### src/rtl/pwm_leds_wb_if.sv
// Wishbone slave bus bundle for the PWM LED block, as seen on the shared wbm_* bus.
interface pwm_leds_wb_if #(
  parameter int unsigned ADDR_WIDTH = 3,
  parameter int unsigned DATA_WIDTH = 16
) ();
  logic [ADDR_WIDTH-1:0] wbs_address;
  logic [DATA_WIDTH-1:0] wbs_writedata;
  logic [DATA_WIDTH-1:0] wbs_readdata;
  logic                  wbs_write;
  logic                  wbs_strobe;
  logic                  wbs_cycle;
  logic                  wbs_ack;

  modport master (
    output wbs_address, wbs_writedata, wbs_write, wbs_strobe, wbs_cycle,
    input  wbs_readdata, wbs_ack
  );

  modport slave (
    input  wbs_address, wbs_writedata, wbs_write, wbs_strobe, wbs_cycle,
    output wbs_readdata, wbs_ack
  );
endinterface

### src/rtl/pwm_leds_wb.sv
// Four-channel 8-bit PWM LED driver with a shared 16-bit prescaler.
// Duty registers are double-buffered and only take effect at a period boundary.
module pwm_leds_wb #(
  parameter int unsigned ADDR_WIDTH = 3,
  parameter int unsigned DATA_WIDTH = 16,
  parameter int unsigned NUM_LEDS   = 4
) (
  input  logic                clk,
  input  logic                reset,
  output logic [NUM_LEDS-1:0] led,
  pwm_leds_wb_if.slave        wbs
);

  localparam int unsigned PSC_W = 16;
  localparam int unsigned CNT_W = 8;

  logic [ADDR_WIDTH-1:0] w_addr_full;
  logic [2:0]            w_addr;
  logic                  w_req;
  logic                  w_wr;
  logic                  w_rd;
  logic                  w_clr;
  logic                  w_duty_wr;
  logic                  w_tick;
  logic                  w_wrap;
  logic [DATA_WIDTH-1:0] w_rdata;

  logic                  r_ack;
  logic [DATA_WIDTH-1:0] r_rdata;
  logic [3:0]            r_en;
  logic [3:0]            r_inv;
  logic [PSC_W-1:0]      r_prescale;
  logic [PSC_W-1:0]      r_psc_cnt;
  logic [CNT_W-1:0]      r_pwm_cnt;
  logic                  r_pend;
  logic [CNT_W-1:0]      r_duty_shd [NUM_LEDS];
  logic [CNT_W-1:0]      r_duty_act [NUM_LEDS];
  logic [NUM_LEDS-1:0]   r_led;

  assign w_addr_full = wbs.wbs_address;
  assign w_addr      = w_addr_full[2:0];
  assign w_req       = wbs.wbs_cycle & wbs.wbs_strobe & ~r_ack;
  assign w_wr        = w_req & wbs.wbs_write;
  assign w_rd        = w_req & ~wbs.wbs_write;
  assign w_clr       = w_wr & (w_addr == 3'd0) & wbs.wbs_writedata[8];
  assign w_duty_wr   = w_wr & w_addr[2] & ({1'b0, w_addr[1:0]} < 3'(NUM_LEDS));
  // >= rather than == so a PRESCALE lowered below the running count still ticks
  assign w_tick      = (r_psc_cnt >= r_prescale);
  assign w_wrap      = w_tick & (r_pwm_cnt == 8'hFF);

  // Read mux; DUTY reads return the shadow copy
  always_comb begin
    w_rdata = '0;
    case (w_addr)
      3'd0:    w_rdata = DATA_WIDTH'({r_inv, r_en});
      3'd1:    w_rdata = DATA_WIDTH'(r_prescale);
      3'd2:    w_rdata = DATA_WIDTH'({r_pend, r_pwm_cnt});
      default: ;
    endcase
    for (int i = 0; i < NUM_LEDS; i++) begin
      if (w_addr == 3'(4 + i)) w_rdata = DATA_WIDTH'(r_duty_shd[i]);
    end
  end

  always_ff @(posedge clk or negedge reset) begin
    if (!reset) begin
      r_ack   <= 1'b0;
      r_rdata <= '0;
    end else begin
      r_ack <= w_req;
      if (w_rd) r_rdata <= w_rdata;
    end
  end

  always_ff @(posedge clk or negedge reset) begin
    if (!reset) begin
      r_en       <= '0;
      r_inv      <= '0;
      r_prescale <= '0;
    end else if (w_wr) begin
      if (w_addr == 3'd0) begin
        r_en  <= wbs.wbs_writedata[3:0];
        r_inv <= wbs.wbs_writedata[7:4];
      end
      if (w_addr == 3'd1) r_prescale <= wbs.wbs_writedata[PSC_W-1:0];
    end
  end

  // Prescaler and period counter; CLR outranks a same-cycle tick
  always_ff @(posedge clk or negedge reset) begin
    if (!reset) begin
      r_psc_cnt <= '0;
      r_pwm_cnt <= '0;
      r_pend    <= 1'b0;
    end else begin
      if (w_clr) begin
        r_psc_cnt <= '0;
        r_pwm_cnt <= '0;
      end else if (w_tick) begin
        r_psc_cnt <= '0;
        r_pwm_cnt <= r_pwm_cnt + 8'd1;
      end else begin
        r_psc_cnt <= r_psc_cnt + 16'd1;
      end
      if (w_clr)          r_pend <= 1'b0;
      else if (w_duty_wr) r_pend <= 1'b1;
      else if (w_wrap)    r_pend <= 1'b0;
    end
  end

  always_ff @(posedge clk or negedge reset) begin
    if (!reset) begin
      for (int i = 0; i < NUM_LEDS; i++) begin
        r_duty_shd[i] <= '0;
        r_duty_act[i] <= '0;
      end
    end else begin
      for (int i = 0; i < NUM_LEDS; i++) begin
        if (w_wr && (w_addr == 3'(4 + i))) r_duty_shd[i] <= wbs.wbs_writedata[CNT_W-1:0];
        if (w_clr || w_wrap)              r_duty_act[i] <= r_duty_shd[i];
      end
    end
  end

  always_ff @(posedge clk or negedge reset) begin
    if (!reset) begin
      r_led <= '0;
    end else begin
      for (int i = 0; i < NUM_LEDS; i++) begin
        r_led[i] <= r_inv[i] ^ (r_en[i] & (r_pwm_cnt < r_duty_act[i]));
      end
    end
  end

  assign led              = r_led;
  assign wbs.wbs_ack      = r_ack;
  assign wbs.wbs_readdata = r_rdata;

endmodule
### src/flat_wrapper.sv
// flat-port wrapper written by rule: the top's interface ports become plain ports
module pwm_leds_wb_flat 
#(
  parameter int unsigned ADDR_WIDTH = 3,
  parameter int unsigned DATA_WIDTH = 16,
  parameter int unsigned NUM_LEDS   = 4
)
  (clk, reset, led, wbs_wbs_address, wbs_wbs_writedata, wbs_wbs_write, wbs_wbs_strobe, wbs_wbs_cycle, wbs_wbs_readdata, wbs_wbs_ack);
  pwm_leds_wb_if #(.ADDR_WIDTH(ADDR_WIDTH), .DATA_WIDTH(DATA_WIDTH)) wbs_i ();
  input  logic clk;
  input  logic reset;
  output logic [NUM_LEDS-1:0] led;
  input wire logic [$bits(wbs_i.wbs_address)-1:0] wbs_wbs_address;
  input wire logic [$bits(wbs_i.wbs_writedata)-1:0] wbs_wbs_writedata;
  input wire logic [$bits(wbs_i.wbs_write)-1:0] wbs_wbs_write;
  input wire logic [$bits(wbs_i.wbs_strobe)-1:0] wbs_wbs_strobe;
  input wire logic [$bits(wbs_i.wbs_cycle)-1:0] wbs_wbs_cycle;
  output wire logic [$bits(wbs_i.wbs_readdata)-1:0] wbs_wbs_readdata;
  output wire logic [$bits(wbs_i.wbs_ack)-1:0] wbs_wbs_ack;
  assign wbs_i.wbs_address = wbs_wbs_address;
  assign wbs_i.wbs_writedata = wbs_wbs_writedata;
  assign wbs_i.wbs_write = wbs_wbs_write;
  assign wbs_i.wbs_strobe = wbs_wbs_strobe;
  assign wbs_i.wbs_cycle = wbs_wbs_cycle;
  assign wbs_wbs_readdata = wbs_i.wbs_readdata;
  assign wbs_wbs_ack = wbs_i.wbs_ack;
  pwm_leds_wb #(.ADDR_WIDTH(ADDR_WIDTH), .DATA_WIDTH(DATA_WIDTH), .NUM_LEDS(NUM_LEDS)) u_core (.clk(clk), .reset(reset), .led(led), .wbs(wbs_i));
endmodule
### config.mk
export PLATFORM = ihp-sg13g2
export DESIGN_NAME = pwm_leds_wb_flat
export DESIGN_NICKNAME = d
export VERILOG_FILES = /design/src/rtl/pwm_leds_wb_if.sv /design/src/rtl/pwm_leds_wb.sv /design/src/flat_wrapper.sv
export SDC_FILE = /design/constraint.sdc
export NUM_CORES = 1
export LEC_CHECK = 0
export BUFFER_PORTS_ARGS = -buffer_cell sg13g2_buf_2
export CORE_AREA = 30 30 188 191
export CTS_CLUSTER_DIAMETER = 150
export CTS_CLUSTER_SIZE = 4
export DETAILED_ROUTE_END_ITERATION = 12
export DIE_AREA = 0 0 218 221
export PLACE_DENSITY = 0.75
export SLEW_MARGIN = 20
export SYNTH_ARGS = -nofsm -noshare
export SYNTH_HDL_FRONTEND = slang
export SYNTH_SLANG_ARGS = --single-unit
### constraint.sdc
create_clock -name clk -period 4.28 [get_ports clk]
set_clock_uncertainty 0.2 [all_clocks]
set_input_delay 0.428 -clock clk [delete_from_list [all_inputs] [get_ports clk]]
set_output_delay 0.428 -clock clk [all_outputs]
set_load 0.005 [all_outputs]
# Yosys cells after proc, flatten, opt, wreduce, memory -nomap -nowiden
# Cells that the tools add are included.
[classes] add_sub_neg=2 n_lt_le_gt_ge=5 eq_ne=7 mux=12 bitwise=18 n_reduce_logical=10
[ops] op="16-bit two-way mux" n=6
[ops] op="16-bit case mux with 3 select lines" n=1
[ops] op="8-bit less-than comparator" n=4
[ops] op="16-bit by 1-bit adder with 16-bit output, second input constant" n=1
[ops] op="16-bit >= comparator" n=1
[ops] op="8-bit two-way mux" n=2
[ops] op="1-bit AND" n=12
[ops] op="3-bit equality test, second input constant" n=4
[ops] op="8-bit by 1-bit adder with 8-bit output, second input constant" n=1
[ops] op="8-bit equality test, second input constant" n=1
[ops] op="1-bit logical AND" n=4
[ops] op="2-bit AND reduction" n=2
[ops] op="1-bit XOR" n=4
[ops] op="3-bit by 1-bit equality test with 1-bit output, second input constant" n=1
[ops] op="3-bit by 2-bit equality test with 1-bit output, second input constant" n=1
[ops] op="3-bit zero test" n=1
[ops] op="1-bit two-way mux" n=3
[ops] op="3-bit nonzero test" n=1
[ops] op="1-bit inverter" n=2
[ops] op="2-bit nonzero test" n=1
[ops] op="1-bit logical OR" n=1
[totals] reg_bits=134 in_bits=24 output_inout_bits=21 word_cells=71

# Logic depth before layout (Yosys ltp)
# Gate-level depths: netlist of the first run.
[logic_depth] depth_word=6 mapped_depth=11 mapped_depth_nobuf=8

# Worst setup path before layout of the first run
# Ideal clock, no wire load.
[synth_timing] kind="input to register" from="in wbs_wbs_address[0]" to="reg u_core.r_prescale[14]" setup_ns=0.123 arrival_time_ns=1.428 required_ns=3.957 setup_slack_ns=2.529 stages=7 n_path_buf=2 cell_sequence="buf_2 > inv_1 > nor2_2 > inv_1 > nor3_1 > buf_1 > mux2_2"
[synth_via] elab_chain_len=2
[synth_rtl] element="start, declared" line_no="flat_wrapper.sv:13" rtl="input wire logic [$bits(wbs_i.wbs_address)-1:0] wbs_wbs_address;"
[synth_rtl] element="3-bit by 1-bit equality test with 1-bit output" line_no="pwm_leds_wb.sv:85" rtl="if (w_addr == 3'd1) r_prescale <= wbs.wbs_writedata[PSC_W-1:0];"
[synth_rtl] element="2-bit AND reduction (no source line)"
[synth_rtl] element="end signal, assigned" line_no="pwm_leds_wb.sv:85"
[synth_rtl] element="end, declared" line_no="pwm_leds_wb.sv:32" rtl="logic [PSC_W-1:0] r_prescale;"
# No other way between the ends.
# A chain may end at the register's enable or synchronous reset.

# Final worst setup path of the first run
[layout_timing] from="reg u_core.r_prescale[3]" to="reg u_core.r_duty_act[9] (netlist bit)"
[layout_via] elab_chain_len=3
[layout_rtl] element="16-bit >= comparator" line_no="pwm_leds_wb.sv:48" rtl="assign w_tick = (r_psc_cnt >= r_prescale);"
[layout_rtl] element="1-bit AND" line_no="pwm_leds_wb.sv:49" rtl="assign w_wrap = w_tick & (r_pwm_cnt == 8'hFF);"
[layout_rtl] element="1-bit logical OR" line_no="pwm_leds_wb.sv:120" rtl="if (w_clr || w_wrap) r_duty_act[i] <= r_duty_shd[i];"
[layout_rtl] element="end signal, assigned by index" line_no="pwm_leds_wb.sv:120"
[layout_rtl] element="end, declared" line_no="pwm_leds_wb.sv:37" rtl="logic [CNT_W-1:0] r_duty_act [NUM_LEDS];"
# No other way between the ends.

==> results of run 1 <==
cells in the mapped netlist:
master	instances
mux4_1	2
xor2_1	4
buf_16	3
buf_2	4
nor3_2	1
buf_8	1
nor4_1	2
nand3b_1	3
o21ai_1	47
dfrbpq_1	134
nand4_1	7
nor2b_1	17
nor3_1	14
nand3_1	18
and2_1	4
or2_1	2
nor2_1	48
a221oi_1	10
mux2_2	4
a22oi_1	25
nor2_2	1
buf_1	26
and3_1	2
nand2_1	33
or3_1	2
inv_1	43
nand2b_1	30
and4_1	1
mux2_1	95
nor4_2	2
a21oi_2	2
a21oi_1	32
xnor2_1	19
a21o_1	4
metrics by stage:
stage               hold WS (ns)  instances
floorplan                 0.0667        642
global placement          0.0842        699
detailed placement        0.0896        699
CTS                      0.00493        755
global route              0.0111        756
finish                    0.0268        756
report_power, final:
group / switching (mW) / internal (mW) / total [mW]
clock: 0.455 / 1.11 / 1.57
sequential: 0.144 / 1.99 / 2.13
combinational: 0.235 / 0.223 / 0.458
sequential cells by signal, indices dropped and copies added, names as in the netlist:
signal and count:
u_core.r_inv 4, u_core.wbs.wbs_readdata 16, u_core.r_duty_act 32, u_core.wbs.wbs_ack 1, u_core.r_psc_cnt 16, u_core.r_en 4, u_core.r_pwm_cnt 8, u_core.r_duty_shd 32
u_core.r_prescale 16, u_core.led 4, u_core.r_pend 1
worst reg2reg max path, delay by kind of cell, from the launching register on:
| kind | cells | stage delay (ns) |
|---|---|---|
| AOI/OAI and AO/OA | 4 | 0.96 |
| and+or+nand+nor | 3 | 0.44 |
| buffers and inverters | 2 | 0.48 |
| muxes | 1 | 0.23 |
| DFF | 1 | 0.22 |
routing by layer:
layer | part of all wire, % | vias to the layer above
Metal1 | - | 2582
Metal2 | 54 | 2480
Metal3 | 41 | 199
Metal4 | 5.2 | 2
Metal5 | 0.12 | -
worst min-delay path by stage:
stage                                      from                          end  slack (ns)
floorplan                 u_core.r_prescale[12]  u_core.wbs.wbs_readdata[12]        0.07
global placement          u_core.r_prescale[12]  u_core.wbs.wbs_readdata[12]        0.08
detailed placement  u_core.wbs.wbs_readdata[11]  u_core.wbs.wbs_readdata[11]        0.09
CTS                       wbs_wbs_writedata[10]        u_core.r_prescale[10]       0.005
global route              wbs_wbs_writedata[12]        u_core.r_prescale[12]        0.01
finish                    wbs_wbs_writedata[12]        u_core.r_prescale[12]        0.03
area by class of cell:
class | count | area, um^2
fill | 1267 | 10800
sequential | 134 | 6560
multi-input combinational | 431 | 5060
clock buffer | 49 | 1500
timing repair buffer | 93 | 773
inverter | 43 | 234
clock inverter | 6 | 32.7
cells by family (layout without fill, tap and decap cells):
kind of cell,count (synthesis),after routing,synth area share (%)
DFF,134,134,53.6
and+or+nand+nor,187,187,13.3
buffers and inverters,77,191,5.05
muxes,101,101,15.4
xor gates and xnor gates,23,23,2.73
AOI/OAI and AO/OA,120,120,9.91
==> flow_summary.toml, run 1 <==
[setup_path]
worst_ep_required_time_ns = 4.32
r2r_end = "u_core.r_duty_act[9]"
cp_top_family = "compound AO/OA/AOI/OAI gates"
crit_cells = 10
cp-end-kind = "flop"
slowest_delay_ns = 0.47
crit_path_start_kind = "flop"
r2r_start = "u_core.r_prescale[3]"
crit_fanout = 8
cp-endpoint = "u_core.r_duty_act[9]"
critPathBufInv = 2
worstPathCellList = "nor2b_1, nor3_1, a221oi_1, o21ai_1, a221oi_1, nor4_2, a21oi_2, buf_1, buf_1, mux2_1"
worstPathArrival_ns = 2.69
worstSetupPathType = "reg -> reg"
reg2regPathDepth = 10
startpoint = "u_core.r_prescale[3]"
rrSetupSlack_ns = 1.63
slowest_stage = "a221oi_1"

[route]
wl_per_cell_um = 32.4
antenna_left = 0
vias_per_cell = 6.96
drc = 0
routed-wl-metal4_um = 1290
vias = 5263
drt_iter0_drc = 348
drt-metal2-wl_um = 13200
dr_wl_metal3_um = 10000
dr.pass1.iters = 4
drt_wl_total_um = 24500

[clock_network]
cts_htree_levels = 5
clock_sinks = 134
clock_path_buffers = 3
root_buffer = "buf_8"
clkLatencyLatePin_ns = 0.37
cts_buffers = 49
path_clk_slew_ns = 0.03
cts_tree = "built"
cts.repair_timing.setup_buffer_count = 0
cts_resized = 0
cts_hold_buf = 1

[min_path]
hold_path_class = "in -> reg"
hold-path-cell-count = 3

[power]
ir_worst_vdd_mv = 4.71
leakagePower_nw = 784
p_per_area_nw_per_um2 = 293
total_power_mw = 4.15

[sta]
fanout_violations = 1
fin_crit_ns = 2.65
hold_viol_final = 0
max_freq_mhz = 377
relSlewSlack_pct = 60.5
finalSetupTns_ns = 0
final-max-slew-violation-count = 0
fin_ws_ns = 1.63
setup_viol_count_final = 0
tightest_slew_ns = 0.991
fin_crit_sh_pct = 61.9
rsz0062_at_grt = "false"

[layout]
final_layout_size_suffix_gt1_share_pct = 13.6
syn_to_final_growth_pct = 15.7
nets = 776
layout_commonest_cell = "dfrbpq_1"
layout_common_cells = "dfrbpq_1, mux2_1, inv_1"
fin_area_um2 = 14200
utilization_pct = 56.7
antenna_cells = 0

[placement]
gp_congestion = 0.514
dpl_cell_area_um2 = 12600
place_ws_ns = 1.78
numPortBuffers = 44
dp_hpwl_um = 18500

[global_routing]
grt-busiest-layer = "Metal2"
grt_pass1_vias = 5289
antenna_found_initial = 0
use_metal2_pct = 17.9
grt_max_degree = 17
grtUsagemetal3_pct = 9.99
overflow = 0
grtUsagemetal4_pct = 0.219
track_usage_pct = 6.80
grt_pass1_wl_um = 37300

[die]
die_h_um = 221
die_w_um = 218
taps = 0
initial_utilization_pct = 49.0
dieArea_um2 = 48200
coreArea_um2 = 25000
fp-row-count = 42
ios = 45

[synthesis]
ys_types = 34
ys_seq_area_share_pct = 53.6
netlist_area_um2 = 12200
syn_area_per_cell_um2 = 19.1
synth.area.top_cells = "dfrbpq_1, mux2_1, o21ai_1"
yosysTopAreaCell = "dfrbpq_1"
synthCells = 642
synth_seq_cells = 134
synth_nets = 666
yosysWarnings = 1
synth.top_cell.area_share_pct = 53.6

[flow_run]
drv_cap = 0

[run_status]
status = "finished with violations"
violations = "fanout limit"
Note: power is estimated with default switching activity, not from simulation.
==> inputs of run 2 (changes only) <==
--- a/config.mk
+++ b/config.mk
@@ -5,12 +5,13 @@
 export SDC_FILE = /design/constraint.sdc
 export NUM_CORES = 1
 export LEC_CHECK = 0
+export ABC_AREA = 1
 export BUFFER_PORTS_ARGS = -buffer_cell sg13g2_buf_2
-export CORE_AREA = 30 30 188 191
+export CORE_AREA = 30 30 185 188
 export CTS_CLUSTER_DIAMETER = 150
 export CTS_CLUSTER_SIZE = 4
 export DETAILED_ROUTE_END_ITERATION = 12
-export DIE_AREA = 0 0 218 221
+export DIE_AREA = 0 0 215 218
 export PLACE_DENSITY = 0.75
 export SLEW_MARGIN = 20
 export SYNTH_ARGS = -nofsm -noshare
==> constraint.sdc (replaced) <==
create_clock -name clk -period 2.7 [get_ports clk]
set_clock_uncertainty 0.2 [all_clocks]
set_input_delay 0.27 -clock clk [delete_from_list [all_inputs] [get_ports clk]]
set_output_delay 0.27 -clock clk [all_outputs]
set_load 0.005 [all_outputs]
==> flow_summary.toml, run 2 <==
[run_status]
status = "finished with violations"
violations = "hold timing, fanout limit"

[setup_path]
worstSetupPathType = "in -> reg"
cp-end-kind = "flop"
r2r_start = "u_core.r_pwm_cnt[0]"
worst_ep_required_time_ns = 2.74
worstPathArrival_ns = 2.58
startpoint = "wbs_wbs_cycle"
crit_path_start_kind = "input pin"
crit_fanout = 8

[clock_network]
path_clk_slew_ns = 0.03
root_buffer = "buf_8"
clock_sinks = 134
clkLatencyLatePin_ns = 0.37
cts_resized = 0
cts_buffers = 49
clock_path_buffers = 3
cts_htree_levels = 5
cts_tree = "built"

[power]
pwr-share-seq_pct = 51.5
total_power_mw = 6.23
ir_worst_vdd_mv = 19.7
p_switching_mw = 1.19
internal_power_mw = 5.04
leakagePower_nw = 716
clkPwrFrac_pct = 40.1
power_frac_comb_pct = 8.4
p_per_area_nw_per_um2 = 441
switching_share_pct = 19.1

[flow_run]
drv_cap = 0

[layout]
fin_area_um2 = 14100
nFillCells = 1232
reg_top3 = "u_core.r_duty_act (32), u_core.r_duty_shd (32)"
utilization_pct = 59.0
final_layout_size_suffix_gt1_share_pct = 12.7
syn_to_final_growth_pct = 20.5
stdcell_count = 899
nets = 919
layout_common_cells = "nand2_1, dfrbpq_1, inv_1"
antenna_cells = 0
layout_commonest_cell = "nand2_1"

[synthesis]
synth.area.top_cells = "dfrbpq_1, nand2_1, o21ai_1"
synthCells = 749
synth.most_common_cell = "nand2_1"
syn_area_per_cell_um2 = 15.7
synth_seq_cells = 134
yosysTopAreaCell = "dfrbpq_1"
synth.top_cell.area_share_pct = 56.0
synth_nets = 773
ys_seq_area_share_pct = 56.0
netlist_area_um2 = 11700
ys_types = 27
netlist_top_cells_count = "nand2_1, dfrbpq_1, inv_1"
yosysWarnings = 1
synth_ff_type = "dfrbpq_1"

[placement]
place_ws_ns = 0.609
gp_congestion = 0.486
dp_hpwl_um = 18300
placedCellCount = 828
dpl_cell_area_um2 = 12300
numPortBuffers = 44

[route]
drt_wl_total_um = 24600
wl_per_cell_um = 27.4
vias_per_cell = 6.28
vias = 5645
drt_iter0_drc = 401
antenna_left = 0
dr.pass1.iters = 5
drc = 0

[die]
initial_utilization_pct = 49.0
fp-row-count = 41
ios = 45
taps = 0
dieArea_um2 = 46900
die_w_um = 215
die_h_um = 218
coreArea_um2 = 24000

[sta]
hold_viol_final = 1
fanout_violations = 1
max_freq_mhz = 394
finalSetupTns_ns = 0
fin_crit_sh_pct = 93.9
fin_crit_ns = 2.54
holdWs_ns = -0.00180
rsz0062_at_grt = "false"
relSlewSlack_pct = 83.5
final-max-slew-violation-count = 0
setup_viol_count_final = 0
tightest_slew_ns = 0.413
fin_ws_ns = 0.164

[min_path]
min_from = "wbs_wbs_writedata[3]"
hold_path_class = "in -> reg"

[global_routing]
grt_pass1_vias = 5721
overflow = 0
track_usage_pct = 7.00
antenna_found_initial = 0
grt_max_degree = 17
grt_pass1_wl_um = 37900
run 2: changes by cell type after synthesis, sizes merged, moves of 12 or more:
cell / change
nand2: +140
nand3: +25
nor3: +16
inv: +41
xnor2: -13
nor2: +15
nand2b: -21
o21ai: +25
a21oi: -13
mux2: -93
a22oi: +12
run 2: power groups by stage:
| stage | Sequential (mW) | Clock (mW) | Combinational (mW) |
|---|---|---|---|
| 2_1_floorplan | 3.16 | 0 | 0.336 |
| 3_3_place_gp | 3.22 | 0 | 0.489 |
| 3_5_place_dp | 3.23 | 0 | 0.503 |
| 4_1_cts | 3.21 | 2.50 | 0.523 |
| 5_1_grt | 3.23 | 2.60 | 0.588 |
| 6_report | 3.21 | 2.50 | 0.522 |
run 2: cell type report:
cell class / count / area (um^2) / share of cell area (%)
Clock buffer: 49 / 1500 / 10.6
Clock inverter: 6 / 32.7 / 0.231
Timing Repair Buffer: 124 / 1120 / 7.96
Inverter: 84 / 461 / 3.26
Sequential cell: 134 / 6560 / 46.5
Multi-Input combinational cell: 502 / 4440 / 31.4
run 2: final timing paths:
check	slack (ns)	cells past startpoint	endpoint
max	0.16	16	u_core.r_duty_act[10]
min	-0.002	3	u_core.r_duty_shd[27]
max reg2reg	0.59	13	u_core.r_duty_act[10]
min reg2reg	0.09	1	u_core.wbs.wbs_ack
max in group asynchronous	1.65	4	u_core.r_duty_shd[20]
min in group asynchronous	0.08	2	u_core.r_prescale[7]
run 2: cell families after synthesis:
| kind of cell | after synthesis | synth area share, % |
|---|---|---|
| XOR/XNOR | 7 | 0.866 |
| multiplexers | 6 | 0.928 |
| flip-flops | 134 | 56.0 |
| AND/OR/NAND/NOR | 346 | 23.9 |
| AO/OA/AOI/OAI | 143 | 12.2 |
| buffers and inverters | 113 | 6.17 |
run 2: what timing repair did:
action | 4_1_cts | 5_1_grt
hold endpoints to repair | 25 | 0
hold buffers | 16 | 0
setup buffers | 0 | 0
run 2: critical path, cell delays in order:
cell and delay (ns):
dlygate4sd3_1 0.35, buf_2 0.07, nand2_2 0.05, dlygate4sd3_1 0.40
nor2_2 0.06, nand2_1 0.13, nor2_2 0.10, inv_1 0.05
nor2_2 0.18, nor3_1 0.09, nand2_1 0.14, buf_1 0.17
buf_1 0.18, buf_1 0.18, nand3_1 0.11, nand2_1 0.05
run 2: metal layers:
layer,global-route usage (%),routed length (um)
Metal5,0,12
Metal2,17.2,12700
Metal4,0.138,987
Metal3,11.2,10900
==> inputs of run 3 (changes only) <==
--- a/config.mk
+++ b/config.mk
@@ -9,7 +9,7 @@
 export BUFFER_PORTS_ARGS = -buffer_cell sg13g2_buf_2
 export CORE_AREA = 30 30 185 188
 export CTS_CLUSTER_DIAMETER = 150
-export CTS_CLUSTER_SIZE = 4
+export CTS_CLUSTER_SIZE = 5
 export DETAILED_ROUTE_END_ITERATION = 12
 export DIE_AREA = 0 0 215 218
 export PLACE_DENSITY = 0.75
==> constraint.sdc (replaced) <==
create_clock -name clk -period 3.2 [get_ports clk]
set_clock_uncertainty 0.2 [all_clocks]
set_input_delay 0.96 -clock clk [delete_from_list [all_inputs] [get_ports clk]]
set_output_delay 0.96 -clock clk [all_outputs]
set_load 0.005 [all_outputs]
==> flow_summary.toml, run 3 (synthesized netlist as in run 2, its figures left out) <==
[clock_network]
cts.repair_timing.setup_buffer_count = 0
cts_htree_levels = 5
cts_resized = 0
clock_path_buffers = 3
cts_hold_buf = 0
clkLatencyLatePin_ns = 0.37
path_clk_slew_ns = 0.03
clock_sinks = 134
root_buffer = "buf_8"
cts_tree = "built"
cts_buffers = 49

[die]
taps = 0
die_w_um = 215
initial_utilization_pct = 49.0
die_h_um = 218
coreArea_um2 = 24000
ios = 45
fp-row-count = 41
dieArea_um2 = 46900

[layout]
antenna_cells = 0
multiInputGateArea_um2 = 4440
reg_top3 = "u_core.r_duty_act (32), u_core.r_duty_shd (32)"
utilization_pct = 58.0
seq_area_um2 = 6560
syn_to_final_growth_pct = 18.4
stdcell_count = 883
nets = 903
layout_common_cells = "nand2_1, dfrbpq_1, inv_1"
final_layout_size_suffix_gt1_share_pct = 13.4
layout_commonest_cell = "nand2_1"
nFillCells = 1247

[run_status]
status = "finished with violations"
violations = "fanout limit"

[setup_path]
slowest_stage = "buf_1"
r2r_start = "u_core.r_pwm_cnt[1]"
worstSetupPathType = "in -> reg"
cp-end-kind = "flop"
startpoint = "wbs_wbs_strobe"
worstPathCellList = "buf_2, nand2_2, nor2_2, nand2_1, nor2_2, inv_1, nor2_2, inv_1, o21ai_1, buf_1, buf_1, buf_1, nand3_1, nand2_1"
r2r_end = "u_core.r_duty_act[31]"
crit_fanout = 8
worstPathArrival_ns = 2.56
worst_ep_required_time_ns = 3.25
rrSetupSlack_ns = 1.10
crit_path_start_kind = "input pin"
cp-endpoint = "u_core.r_duty_act[31]"
slowest_delay_ns = 0.20
reg2regPathDepth = 13

[sta]
fanout_violations = 1
finalSetupTns_ns = 0
setup_viol_count_final = 0
holdWs_ns = 0.0889
hold_viol_final = 0
tightest_slew_ns = 0.335
relSlewSlack_pct = 86.6
fin_crit_ns = 2.51
fin_ws_ns = 0.685
fin_crit_sh_pct = 78.6
final-max-slew-violation-count = 0
max_freq_mhz = 398
rsz0062_at_grt = "false"

[placement]
place_ws_ns = 0.367
numPortBuffers = 44
placedCellCount = 828
gp_congestion = 0.484
dp_hpwl_um = 18600

[global_routing]
track_usage_pct = 7.00
grt_pass1_vias = 5592
grt_max_degree = 17
grt_pass1_wl_um = 37600
antenna_found_initial = 0
overflow = 0

[route]
vias_per_cell = 6.29
dr.pass1.iters = 4
vias = 5551
wl_per_cell_um = 27.8
drc = 0
antenna_left = 0
drt_wl_total_um = 24500
drt_iter0_drc = 366

[flow_run]
drv_cap = 0

[power]
p_per_area_nw_per_um2 = 377
leakagePower_nw = 721
ir_worst_vdd_mv = 6.92

[min_path]
hold_path_class = "reg -> reg"
run 3: metrics by stage:
| stage | power [mW] | instance area [um^2] |
|---|---|---|
| 6_report | 5.24 | 13900 |
| 2_1_floorplan | 2.95 | 11700 |
| 3_5_place_dp | 3.15 | 12400 |
| 5_1_grt | 5.41 | 13900 |
| 4_1_cts | 5.26 | 13900 |
| 3_3_place_gp | 3.13 | 12400 |
run 3: report_power, final:
group | internal, mW | switching (mW)
combinational | 0.184 | 0.245
sequential | 2.57 | 0.138
clock | 1.49 | 0.617
total | 4.24 | 1.00
run 3: final cells by class:
type                       count  share of cell area, %
clock inverter                 6                  0.235
sequential                   134                   47.3
timing repair buffer         108                   6.38
inverter                      84                   3.32
clock buffer                  49                   10.8
multi-input combinational    502                   32.0
run 3: how the worst min path moves through the flow:
stage | startpoint | end | slack, ns | cells past startpoint
6_report | u_core.r_duty_act[24] | u_core.r_duty_act[24] | 0.09 | 2
5_1_grt | u_core.r_duty_shd[21] | u_core.r_duty_act[21] | 0.09 | 2
4_1_cts | u_core.r_duty_act[19] | u_core.r_duty_act[19] | 0.09 | 2
3_5_place_dp | u_core.r_duty_act[19] | u_core.r_duty_act[19] | 0.08 | 2
3_3_place_gp | u_core.wbs.wbs_ack | u_core.wbs.wbs_ack | 0.07 | 1
2_1_floorplan | u_core.r_duty_act[19] | u_core.r_duty_act[19] | 0.07 | 2
run 3: critical path: cells and delay by family:
family	cells	cell delay (ns)
buf+inv	6	0.79
simple gates	7	0.76
compound gates	1	0.08
run 3: layer usage:
layer / share of wire, % / up-vias / global-route usage (%) / routed length (um)
Metal4: 2.8 / 3 / 0.0276 / 696
Metal2: 53 / 2551 / 17.2 / 13000
Metal3: 44 / 132 / 11.3 / 10800
Metal1: - / 2865 / - / -
Metal5: 0.090 / - / 0 / 22
